<file path="config.mk">
export PLATFORM = ihp-sg13g2
export DESIGN_NAME = ram_cmd_seq
export DESIGN_NICKNAME = d
export VERILOG_FILES = /design/src/rtl/ram_cmd_seq.sv
export SDC_FILE = /design/constraint.sdc
export NUM_CORES = 1
export LEC_CHECK = 0
export ABC_AREA = 0
export BUFFER_PORTS_ARGS = -buffer_cell sg13g2_buf_4
export CAP_MARGIN = 20
export CORE_ASPECT_RATIO = 1.4
export CORE_MARGIN = 20
export CORE_UTILIZATION = 41
export CTS_CLUSTER_SIZE = 7
export DETAILED_ROUTE_END_ITERATION = 8
export GPL_ROUTABILITY_DRIVEN = 0
export PLACE_DENSITY = 0.74
export SYNTH_ARGS = -nofsm -noshare
export SYNTH_HDL_FRONTEND = slang
export SYNTH_SLANG_ARGS = --single-unit
</file>
<file path="constraint.sdc">
create_clock -name clk -period 0.95 [get_ports clk]
set_clock_uncertainty 0.05 [all_clocks]
set_input_delay 0 -clock clk [delete_from_list [all_inputs] [get_ports clk]]
set_output_delay 0 -clock clk [all_outputs]
set_load 0.005 [all_outputs]
</file>
<file path="src/rtl/ram_cmd_seq.sv">
// ram_cmd_seq: byte-command sequencer driving a dev_ram port.
//
// pkg_ram carries the RAM op/type encodings shared with dev_ram.
//
// Ports:
//   clk, rst_n       clock, asynchronous active-low reset
//   cmd_valid/ready  command handshake; cmd_code 00=SET_ADDR 01=WRITE
//                    10=READ 11=NOP, cmd_data = address or data byte
//   rsp_valid/ready  read response handshake; rsp_data = fetched byte,
//                    rsp_hi_zero = upper fetched bits were all zero
//   ram_op, ram_data_type, ram_addr, ram_data_in  registered RAM controls
//   ram_data_out     RAM read data
//   busy             sequencer is not idle
package pkg_ram;
  localparam int unsigned RAM_ADDRW     = 8;
  localparam int unsigned RAM_LONG_SIZE = 32;

  typedef enum logic [1:0] {
    RAM_NOP   = 2'd0,
    RAM_STORE = 2'd1,
    RAM_FETCH = 2'd2
  } ram_op_e;

  typedef enum logic [1:0] {
    RAM_BYTE = 2'd0,
    RAM_HALF = 2'd1,
    RAM_LONG = 2'd2
  } ram_type_e;
endpackage

module ram_cmd_seq #(
  parameter int unsigned ADDRW     = 8,
  parameter int unsigned DATAW     = 32,
  parameter int unsigned FETCH_LAT = 1
) (
  input  logic                clk,
  input  logic                rst_n,
  input  logic                cmd_valid,
  output logic                cmd_ready,
  input  logic [1:0]          cmd_code,
  input  logic [7:0]          cmd_data,
  output logic                rsp_valid,
  input  logic                rsp_ready,
  output logic [7:0]          rsp_data,
  output logic                rsp_hi_zero,
  output pkg_ram::ram_op_e    ram_op,
  output pkg_ram::ram_type_e  ram_data_type,
  output logic [ADDRW-1:0]    ram_addr,
  output logic [DATAW-1:0]    ram_data_in,
  input  logic [DATAW-1:0]    ram_data_out,
  output logic                busy
);
  import pkg_ram::*;

  localparam int unsigned CNTW = (FETCH_LAT > 1) ? $clog2(FETCH_LAT) : 1;
  localparam logic [CNTW-1:0] CNT_LAST = CNTW'(FETCH_LAT - 1);

  localparam logic [1:0] C_SET = 2'b00;
  localparam logic [1:0] C_WR  = 2'b01;
  localparam logic [1:0] C_RD  = 2'b10;

  typedef enum logic [2:0] {S_IDLE, S_STORE, S_FETCH, S_WAIT, S_RESP} state_e;

  state_e           state_q, state_d;
  ram_op_e          op_q, op_d;
  logic [ADDRW-1:0] addr_q, addr_d;
  logic [DATAW-1:0] din_q, din_d;
  logic             rsp_valid_q, rsp_valid_d;
  logic [7:0]       rsp_data_q, rsp_data_d;
  logic             rsp_hz_q, rsp_hz_d;
  logic [CNTW-1:0]  cnt_q, cnt_d;
  logic             accept;
  logic             capture;

  assign accept  = cmd_valid && (state_q == S_IDLE);
  // The FETCH op is registered, so data is valid FETCH_LAT cycles after
  // the FETCH cycle; WAIT spans exactly those FETCH_LAT cycles.
  assign capture = (state_q == S_WAIT) && (cnt_q == CNT_LAST);

  // State register
  always_ff @(posedge clk or negedge rst_n) begin
    if (!rst_n) state_q <= S_IDLE;
    else        state_q <= state_d;
  end

  // Next-state logic
  always_comb begin
    state_d = state_q;
    unique case (state_q)
      S_IDLE: begin
        if (accept) begin
          if (cmd_code == C_WR)      state_d = S_STORE;
          else if (cmd_code == C_RD) state_d = S_FETCH;
        end
      end
      S_STORE: state_d = S_IDLE;
      S_FETCH: state_d = S_WAIT;
      S_WAIT:  if (capture)   state_d = S_RESP;
      S_RESP:  if (rsp_ready) state_d = S_IDLE;
      default: state_d = S_IDLE;
    endcase
  end

  // Combinational outputs
  always_comb begin
    cmd_ready = (state_q == S_IDLE);
    busy      = (state_q != S_IDLE);
  end

  // Datapath next values
  always_comb begin
    op_d        = RAM_NOP;
    addr_d      = addr_q;
    din_d       = din_q;
    rsp_valid_d = rsp_valid_q;
    rsp_data_d  = rsp_data_q;
    rsp_hz_d    = rsp_hz_q;
    cnt_d       = cnt_q;
    unique case (state_q)
      S_IDLE: begin
        if (accept) begin
          if (cmd_code == C_SET) begin
            addr_d = ADDRW'(cmd_data);
          end else if (cmd_code == C_WR) begin
            din_d = DATAW'(cmd_data);
            op_d  = RAM_STORE;
          end else if (cmd_code == C_RD) begin
            op_d = RAM_FETCH;
          end
        end
      end
      S_STORE: addr_d = addr_q + 1'b1;
      S_FETCH: cnt_d = '0;
      S_WAIT: begin
        if (capture) begin
          rsp_data_d  = ram_data_out[7:0];
          rsp_hz_d    = (ram_data_out[DATAW-1:8] == '0);
          rsp_valid_d = 1'b1;
          addr_d      = addr_q + 1'b1;
          cnt_d       = '0;
        end else begin
          cnt_d = cnt_q + 1'b1;
        end
      end
      S_RESP: if (rsp_ready) rsp_valid_d = 1'b0;
      default: ;
    endcase
  end

  always_ff @(posedge clk or negedge rst_n) begin
    if (!rst_n) begin
      op_q        <= RAM_NOP;
      addr_q      <= '0;
      din_q       <= '0;
      rsp_valid_q <= 1'b0;
      rsp_data_q  <= '0;
      rsp_hz_q    <= 1'b0;
      cnt_q       <= '0;
    end else begin
      op_q        <= op_d;
      addr_q      <= addr_d;
      din_q       <= din_d;
      rsp_valid_q <= rsp_valid_d;
      rsp_data_q  <= rsp_data_d;
      rsp_hz_q    <= rsp_hz_d;
      cnt_q       <= cnt_d;
    end
  end

  assign ram_op        = op_q;
  assign ram_data_type = RAM_BYTE;
  assign ram_addr      = addr_q;
  assign ram_data_in   = din_q;
  assign rsp_valid     = rsp_valid_q;
  assign rsp_data      = rsp_data_q;
  assign rsp_hi_zero   = rsp_hz_q;

endmodule

</file>
==> metrics.md, run 1 <==
| Metric | Value |
|---|---|
| Status | finished clean |
| Initial antenna violation count | 0 |
| GR Util All Layers | 6.857% |
| Crit end category | register |
| Global-route wire length before repair | 11220 µm |
| Initial DRT Pass Iterations | 4 |
| Crit start category | register |
| Core Rows | 25 |
| Mapped Cells | 168 |
| Min cycle time layout | 938.4 ps |
| Share of cells above drive strength 1 | 35.08% |
| Initial Utilization | 43.37% |
| WL Metal2 | 4064 µm |
| Reg-to-Reg Start | state_q[1] |
| Crit-path max FO | 8 |
| H-tree Lvls | 3 |
| Final setup fails | 0 |
| Post-synth cell types | 30 |
| RSZ-0062 raised after global routing | yes |
| Max clock buf depth | 2 |
| Worst EP arrival | 990 ps |
| Drt wl/cell | 24.87 µm |
| Metal3 Routed Length | 3449 µm |
| CTS tree | done |
| Taps Inserted | 0 |
| Reg2reg end | ram_data_in[1] |
| Peak supply drop | 12.99 mV |
| Num CTS Buffers | 9 |
| Hold Path End | rsp_hi_zero |
| HPWL after DPL | 6069 µm |
| Core Region | 6668 µm² |
| Sink Count | 31 |
| Initial DRC Count | 77 |
| Post-synthesis sequential area ratio | 52.51% |
| Antenna-violating nets left | 0 |
| Synth-to-Final Area Change | 65.06% |
| Hold Crit Class | in -> reg |
| Worst slew pin tran | roughly 220 ps |
| Fin area | 4774 µm² |
| Clock Latency Late Sink | ~220 ps |
| Static Leak | between 150 and 200 nW |
| Post-Place Worst Slack | -5.362 ps |
| Fmax | between 1000 and 1500 MHz |
| Fin nets | between 300 and 400 |
| YS warnings | 1 |
| Synth Cell Area | 2892 µm² |
| Slew HR | 91.06% |
| PortBufs | 75 |
| Final core occ | a little under three quarters |
| I/O pin total | approximately 100 |
| Root buf cell | buf_4 |
| Die height | 139.4 µm |
| Vias per inst | 4.921 |
| Max cap viols | 0 |
| Routed length on Metal4 | 71 µm |
| Slew Limit Fails | 0 |
| ANT cells | 0 |
| Final worst slack | 11.59 ps |
| Data required, critical path | 1000 ps |
| Gr ovfl total | 0 |
| Final wirelength | 7585 µm |
| Hold Path Stages | 5 |
| Final hold violation count | 0 |
| Pins over their fanout limit | 0 |
| Hold Path Origin | ram_data_out[19] |
| Synth Register Bits | 31 |
| # fillers | 308 |
| Die footprint | 15470 µm² |
| Mean Syn Cell Area | 17.22 µm² |
| CTS clk-pin slew, worst paths | about 40 ps |
| Vias in the first global route | 1624 |
| Pwr/cell area | 1202 nW/µm² |
| DR vias | 1501 |
| Largest net degree at the start of global routing | 9 |
| Die span in x | 111.0 µm |
| Reg2Reg Depth | 5 |
| Kind of critical path | reg -> reg |
| Final period util | 98.78% |
| DR DRC count | 0 |
| Dpl cell area | roughly 4100 µm² |
| Fin Setup TNS | 0 ps |
| Flop2flop setup slack | 10 ps |
==> report_power, final <==
part / switching (mW) / internal (mW)
combinational: 0.835 / 1.32
sequential: 0.257 / 2.59
clock: 0.319 / 0.420
total: 1.41 / 4.33
==> area by class of cell <==
type / count / area, µm² / area share, %
Clock inverter: 1 / 5.443 / 0.1140
Timing Repair Buffer: 128 / 1745 / 36.56
Tie cell: 26 / 188.7 / 3.953
Multi-Input combinational cell: 94 / 1067 / 22.35
Inverter: 10 / 56.25 / 1.178
Clock buffer: 15 / 174.2 / 3.649
Sequential cell: 31 / 1537 / 32.19
==> sequential cells by signal, summed over array words and instances, names as in the netlist <==
signal	cells
state_q	3
rsp_valid	1
rsp_hi_zero	1
ram_op	2
ram_addr	8
rsp_data	8
ram_data_in	8
==> cell families (layout without fill, tap and decap cells) <==
logic type | Yosys count | after routing | synth area share (%)
other | 1 | 26 | 0.2510
flip-flops | 31 | 31 | 52.51
AO/OA/AOI/OAI | 23 | 23 | 8.022
multiplexers | 16 | 16 | 10.04
XOR/XNOR | 1 | 1 | 0.5019
AND/OR/NAND/NOR | 54 | 54 | 17.69
buffers and inverters | 42 | 154 | 10.98
==> repair_timing <==
action | CTS | global route
setup buffers | 0 | 4
endpoints found under the hold margin | 30 | 2
hold buffers | 23 | 3
resized for setup | 1 | 13
pin swaps | 3 | 6
endpoints found under the setup margin | 3 | 23
==> cells in the mapped netlist <==
master | count | area share (%)
buf_1 | 27 | 6.8
a21oi_1 | 5 | 1.6
nor4_1 | 6 | 2.3
inv_1 | 9 | 1.7
a22oi_1 | 7 | 2.6
nor2b_2 | 2 | 0.88
buf_4 | 1 | 0.50
nand2_1 | 8 | 2.0
and2_1 | 1 | 0.31
inv_2 | 1 | 0.25
or3_1 | 2 | 0.88
mux2_1 | 16 | 10
nand3_1 | 9 | 2.8
nor2_1 | 7 | 1.8
nand3b_1 | 1 | 0.44
a21o_1 | 3 | 1.3
or2_1 | 2 | 0.63
nand4_1 | 3 | 1.1
o21ai_1 | 8 | 2.5
tielo | 1 | 0.25
nor2b_1 | 2 | 0.63
buf_2 | 3 | 0.94
and3_1 | 1 | 0.44
nand2b_1 | 4 | 1.3
nor3_1 | 4 | 1.3
buf_8 | 1 | 0.82
and4_1 | 1 | 0.50
dfrbpq_1 | 31 | 53
xnor2_1 | 1 | 0.50
or4_1 | 1 | 0.50
==> worst max-delay path by stage <==
stage	start	endpoint	slack (ps)	depth (start not counted)
after global placement	state_q[2]	ram_addr[6]	7	5
final	state_q[1]	ram_data_in[1]	10	5
after CTS	state_q[2]	ram_addr[4]	-5	5
after global routing	state_q[2]	ram_data_in[1]	-30	5
after detailed placement	state_q[2]	ram_addr[6]	-5	5
after floorplan	state_q[1]	ram_data_in[0]	5	5
==> per-layer routing <==
| metal | GRT usage (%) | part of all wire (%) |
|---|---|---|
| Metal2 | 17.45 | 54 |
| Metal5 | 0 | 0 |
| Metal4 | 0 | 0.94 |
| Metal3 | 10.80 | 45 |
==> critical path: stages (launching register included) <==
cell and delay, ps:
dfrbpq_2 190, or3_1 160, inv_2 30, and3_1 130
buf_8 100, mux2_1 150
==> stage by stage <==
step | hold slack (ps) | power [mW] | cells
after floorplan | 47.01 | 3.722 | 193
after CTS | 1.792 | 5.688 | 299
final | 11.86 | 5.740 | 305
after detailed placement | 129.0 | 4.873 | 260
after global placement | 131.7 | 4.838 | 260
after global routing | 0.2492 | 6.083 | 305
==> layout by cell type (no fill, tap or decap), drive strengths merged <==
cell type	count
o21ai	8
or2	2
nor3	4
nand3	9
nand2b	4
nor2b	4
inv	11
nand4	3
a22oi	7
and3	1
xnor2	1
a21o	3
nor4	6
a21oi	5
nand3b	1
tielo	26
mux2	16
dfrbpq	31
nand2	8
buf	118
dlygate4sd3	25
nor2	7
or4	1
and4	1
and2	1
or3	2
(Power assumes the default switching activity.)
==> inputs of run 2 (changes only) <==
CTS_BUF_LIST = sg13g2_buf_8 sg13g2_buf_16   (was default)
MAX_ROUTING_LAYER = Metal4   (was default)
==> run 2 against run 1 <==
- via count down 0.87%
- sequential share of layout area about the same
- first-iteration DRC count up 16%
- cell area up 0.15%
- largest power group unchanged
- largest cell class unchanged
- die area unchanged
- sequential power about the same
- critical endpoint unchanged
- register-to-register slack about the same
==> metrics.md, run 2 (synthesis gave the netlist of run 1 again) <==
| Metric | Value |
|---|---|
| Slew Limit Fails | 0 (unchanged) |
| Dpl cell area | 4117 µm² (unchanged) |
| Synth-to-Final Area Change | 65.31% |
| Die footprint | 15470 µm² (unchanged) |
| Initial DRT Pass Iterations | 4 (unchanged) |
| Final setup fails | 0 (unchanged) |
| Worst slew pin tran | 229.6 ps (+5.519 ps) |
| Sink Count | 31 (unchanged) |
| Fin nets | 343 (-0.87%) |
| RSZ-0062 raised after global routing | yes |
| Crit end category | register |
| HPWL after DPL | 6069 µm (unchanged) |
| Hold Crit Class | in -> reg |
| CTS clk-pin slew, worst paths | 20 ps (-20 ps) |
| Largest net degree at the start of global routing | 9 (unchanged) |
| Final wirelength | 7504 µm (-1.1%) |
| DR vias | 1488 (-0.87%) |
| Status | finished clean |
| Fin area | 4781 µm² (+0.15%) |
| PortBufs | 75 (unchanged) |
| Num CTS Buffers | 9 (unchanged) |
| Hold Slack | 35.97 ps (+24.11 ps) |
| Flop2flop setup slack | 10 ps (about the same) |
| Data required, critical path | 950 ps (-50 ps) |
| Reg2reg end | ram_data_in[1] |
| Final hold violation count | 0 (unchanged) |
| Antenna-violating nets left | 0 (unchanged) |
| DR DRC count | 0 (unchanged) |
| Static Leak | 164.6 nW (+0.99%) |
| Core Rows | 25 (unchanged) |
| H-tree Lvls | 3 (unchanged) |
| Hold Path Stages | 4 (-1) |
| Max cap viols | 0 (unchanged) |
| Taps Inserted | 0 (unchanged) |
| Fmax | 1064 MHz (-0.16%) |
| Final core occ | 71.70% (+0.11 points) |
| Final period util | 98.94% (+0.16 points) |
| Pins over their fanout limit | 0 (unchanged) |
| Worst EP arrival | 940 ps (-50 ps) |
| Min cycle time layout | 939.9 ps (+1.537 ps) |
| Vias per inst | 4.927 (+0.12%) |
| Max clock buf depth | 2 (unchanged) |
| Peak supply drop | 15.64 mV (+20%) |
| Int Pwr | 4.625 mW (+6.8%) |
| Reg-to-Reg Start | state_q[2] |
| Kind of critical path | reg -> reg |
| Clock Latency Late Sink | 170 ps (-50 ps) |
| Pwr/cell area | 1276 nW/µm² (+6.1%) |
| Global-route wire length before repair | 11230 µm (+0.13%) |
| Sequential share of power | 46.6% (-3.0 points) |
| Die height | 139.4 µm (unchanged) |
| Share of cells above drive strength 1 | 35.43% (+0.35 points) |
| Sw Share | 24.18% (-0.38 points) |
| Initial Utilization | 43.37% (unchanged) |
| Reg2Reg Depth | 5 (unchanged) |
| Hold Path Origin | cmd_code[1] |
| I/O pin total | 102 (unchanged) |
| Drt wl/cell | 24.85 µm (about the same) |
| Clock power share | 18.0% (+5.1 points) |
| Root buf cell | buf_8 |
| Most common cell after layout, fill and taps aside | buf_4 |
| GR Util All Layers | 9.503% (+2.6 points) |
| ANT cells | 0 (unchanged) |
| Initial antenna violation count | 0 (unchanged) |
| Core Region | 6668 µm² (unchanged) |
| Initial DRC Count | 89 (+16%) |
| Vias in the first global route | 1643 (+1.2%) |
| Crit start category | register |
| Gr ovfl total | 0 (unchanged) |
| Die span in x | 111.0 µm (unchanged) |
| Hold Path End | state_q[0] |
| Commonest non-fill, non-tap cells in the layout | buf_4 (75), tielo (26), buf_1 (23), dlygate4sd3_1 (21), dfrbpq_1 (21) |
| Sw power | 1.475 mW (+4.6%) |
| CTS tree | done |
| Comb pwr share | 35.3% (-2.3 points) |
| Slew HR | 90.84% (-0.22 points) |
| Crit-path max FO | 8 (unchanged) |
-- run 2: cell types whose count changed in the layout (fill, tap and decap cells not counted) --
cell           delta
a21o_1            +1
buf_1             -5
a21o_2            -1
and2_2            +1
buf_2             +1
inv_1             +6
buf_4            -10
and2_1            -1
dlygate4sd3_1     -4
buf_8             +9
-- run 2: how the worst max path moves through the flow --
| stage | startpoint | to | slack, ps | depth (start not counted) |
|---|---|---|---|---|
| 6_report | state_q[2] | ram_data_in[1] | 10 | 5 |
| 5_1_grt | state_q[2] | ram_data_in[1] | -30 | 5 |
| 4_1_cts | state_q[2] | ram_addr[4] | -2 | 5 |
| 3_5_place_dp | state_q[2] | ram_addr[6] | -5 | 5 |
| 3_3_place_gp | state_q[2] | ram_addr[6] | 7 | 5 |
| 2_1_floorplan | state_q[1] | ram_data_in[0] | 5 | 5 |
-- run 2: critical path, stage by stage (launching register included) --
cell and delay [ps]:
dfrbpq_2 180, or3_1 170, inv_2 30, and3_1 130
buf_8 100, mux2_1 150
-- run 2: repair_timing --
item,in CTS,in global routing
endpoints found under the setup margin,1,20
resized for setup,1,12
pin swaps,2,9
setup buffers,0,5
hold buffers,21,0
endpoints found under the hold margin,24,0
-- run 2: power groups by stage --
stage,combinational [mW],clock (mW),sequential (mW)
finish,2.15,1.10,2.85
global route,2.36,1.17,2.91
CTS,2.09,1.12,2.83
detailed placement,2.03,0,2.84
global placement,2.01,0,2.83
floorplan,0.910,0,2.81
-- run 2: layout make-up --
class,instances,area (µm²)
fillers,304,1887
repair buffers,125,1682
flip-flops and latches,31,1537
multi-input cells,94,1067
clock buffers,9,212.3
tie cells,26,188.7
inverters,10,56.25
clock inverters,7,38.10
-- run 2: layer usage --
| metal | global-route usage, % | routed length [µm] | up-vias |
|---|---|---|---|
| Metal1 | - | - | 819 |
| Metal2 | 17.10 | 4014 | 655 |
| Metal3 | 10.93 | 3432 | 14 |
| Metal4 | 0 | 56 | 0 |
| Metal5 | - | 0 | - |
-- run 2: per-stage QoR --
step / total power [mW] / setup slack (ps) / std cells / setup TNS (ps)
5_1_grt: 6.442 / -25.63 / 302 / -175.7
4_1_cts: 6.046 / -2.213 / 297 / -2.213
3_5_place_dp: 4.873 / -5.362 / 260 / -5.362
6_report: 6.100 / 10.05 / 302 / 0
2_1_floorplan: 3.722 / 4.817 / 193 / 0
3_3_place_gp: 4.838 / 6.610 / 260 / 0
==> inputs of run 3 (changes only) <==
RECOVER_POWER = 100   (was default)
==> run 3 against run 2 <==
- first-iteration DRC count decreased by 7.9%
- combinational power about the same
- non-clock buffer count unchanged
- critical path type unchanged
- critical endpoint unchanged
- highest routed layer unchanged
==> metrics.md, run 3 (synthesis gave the netlist of run 1 again) <==
| Metric | Value |
|---|---|
| Sw power | 1.459 mW (-1.1%) |
| Initial DRT Pass Iterations | 5 (+1) |
| Worst EP arrival | 940 ps (about the same) |
| H-tree Lvls | 3 (unchanged) |
| Peak supply drop | 15.63 mV (about the same) |
| Cell chain of the critical path | or3_1 > inv_2 > and3_1 > buf_8 > mux2_1 |
| Pwr/cell area | 1269 nW/µm² (-0.56%) |
| Data required, critical path | 950 ps (about the same) |
| Min cycle time layout | 940.1 ps (+0.1867 ps) |
| Crit-path max FO | 8 (unchanged) |
| Fmax | 1064 MHz (about the same) |
| Hold Crit Class | in -> reg |
| Clock Latency Late Sink | 170 ps (about the same) |
| Final wirelength | 7527 µm (+0.31%) |
| Share of cells above drive strength 1 | 31.79% (-3.6 points) |
| Comb pwr share | 35.1% (-0.2 points) |
| Int Pwr | 4.598 mW (-0.59%) |
| Max cap viols | 0 (unchanged) |
| Commonest non-fill, non-tap cells in the layout | buf_4 (64), tielo (26), buf_1 (24), dlygate4sd3_1 (21), dfrbpq_1 (21) |
| Kind of critical path | reg -> reg |
| Crit-path max cell delay | 180 ps (about the same) |
| Initial DRC Count | 82 (-7.9%) |
| Sw Share | 24.09% (-0.091 points) |
| Most common cell after layout, fill and taps aside | buf_4 |
| Die span in x | 111.0 µm (unchanged) |
| Max clock buf depth | 2 (unchanged) |
| Pins over their fanout limit | 0 (unchanged) |
| CTS clk-pin slew, worst paths | 20 ps (about the same) |
| Final period util | 98.96% (about the same) |
| GR Util All Layers | 9.503% (unchanged) |
| DR vias | 1502 (+0.94%) |
| Initial Utilization | 43.37% (unchanged) |
| Final setup fails | 0 (unchanged) |
| Final worst slack | 9.866 ps (-0.1867 ps) |
| Worst slew pin tran | 226.7 ps (-2.848 ps) |
| Crit start category | register |
| Fin nets | 343 (unchanged) |
| ANT cells | 0 (unchanged) |
| Antenna-violating nets left | 0 (unchanged) |
| Die height | 139.4 µm (unchanged) |
| Core Region | 6668 µm² (unchanged) |
| Final core occ | 71.59% (-0.11 points) |
| Die footprint | 15470 µm² (unchanged) |
| Static Leak | 163.6 nW (-0.62%) |
| Slew Limit Fails | 0 (unchanged) |
| Largest net degree at the start of global routing | 9 (unchanged) |
| Num CTS Buffers | 9 (unchanged) |
| Core Rows | 25 (unchanged) |
| Sink Count | 31 (unchanged) |
| CP startpoint | state_q[2] |
| Clock power share | 18.1% (about the same) |
| Final hold violation count | 0 (unchanged) |
| PortBufs | 75 (unchanged) |
| Taps Inserted | 0 (unchanged) |
| RSZ-0062 raised after global routing | yes |
| HPWL after DPL | 6069 µm (unchanged) |
| Status | finished clean |
| # fillers | 303 (-0.33%) |
| Slew HR | 90.96% (+0.11 points) |
| Reg-to-Reg Start | state_q[2] |
| Hold Slack | 37.52 ps (+1.543 ps) |
| Crit end category | register |
| DR DRC count | 0 (unchanged) |
| Sequential share of power | 46.7% (about the same) |
| Drt wl/cell | 24.92 µm (+0.31%) |
| Hold Path Origin | cmd_code[1] |
| Vias per inst | 4.974 (+0.94%) |
| Initial antenna violation count | 0 (unchanged) |
| Fin Setup TNS | 0 ps (unchanged) |
| CTS tree | done |
| Dpl cell area | 4117 µm² (unchanged) |
| Vias in the first global route | 1643 (unchanged) |
| I/O pin total | 102 (unchanged) |
| Fin area | 4774 µm² (-0.15%) |
| Global-route wire length before repair | 11230 µm (unchanged) |
| Root buf cell | buf_8 |
| Gr ovfl total | 0 (unchanged) |
| Synth-to-Final Area Change | 65.06% |
| Post-Place Worst Slack | -5.362 ps (unchanged) |
| Worst path slowest cell | dfrbpq_2 |
run 3: area by class of cell:
cell class                      count  area, µm²  area share, %
Sequential cell                    31       1537          32.19
Clock buffer                        9      212.3          4.447
Clock inverter                      7      38.10         0.7982
Tie cell                           26      188.7          3.953
Timing Repair Buffer              125       1675          35.08
Inverter                           10      56.25          1.178
Multi-Input combinational cell     94       1067          22.35
run 3: through the flow:
step / power, mW / cells
final: 6.057 / 302
after global routing: 6.403 / 302
after CTS: 6.046 / 297
after detailed placement: 4.873 / 260
after global placement: 4.838 / 260
after floorplan: 3.722 / 193
run 3: timing repair:
| action | in CTS | in global routing |
|---|---|---|
| pin swaps | 2 | 9 |
| endpoints found under the hold margin | 24 | 0 |
| resized for setup | 1 | 12 |
| hold buffers | 21 | 0 |
| setup buffers | 0 | 5 |
| endpoints found under the setup margin | 1 | 20 |
run 3: power groups by stage:
stage	sequential (mW)	combinational [mW]	clock, mW
6_report	2.83	2.13	1.10
5_1_grt	2.89	2.34	1.17
4_1_cts	2.83	2.09	1.12
3_5_place_dp	2.84	2.03	0
3_3_place_gp	2.83	2.01	0
2_1_floorplan	2.81	0.910	0
run 3: final timing paths:
check,end,slack [ps],cells past startpoint
setup reg to reg,ram_data_in[1],10,5
max in group asynchronous,state_q[1],80,3
hold reg to reg,rsp_valid,250,2
hold / removal,state_q[0],40,4
setup / recovery,ram_data_in[1],10,5
min in group asynchronous,ram_addr[3],470,2
run 3: worst max-delay path: cells and delay by family (launching register included):
family                 cells  cell delay [ps]
multiplexers               1              150
AND/OR/NAND/NOR            2              300
flip-flops                 1              180
buffers and inverters      2              130
run 3: layer usage:
| metal | track usage (%) | wire length [µm] | vias to the layer above |
|---|---|---|---|
| Metal1 | - | - | 818 |
| Metal2 | 17.10 | 3977 | 661 |
| Metal3 | 10.93 | 3441 | 23 |
| Metal4 | 0 | 108 | 0 |
| Metal5 | - | 0 | - |
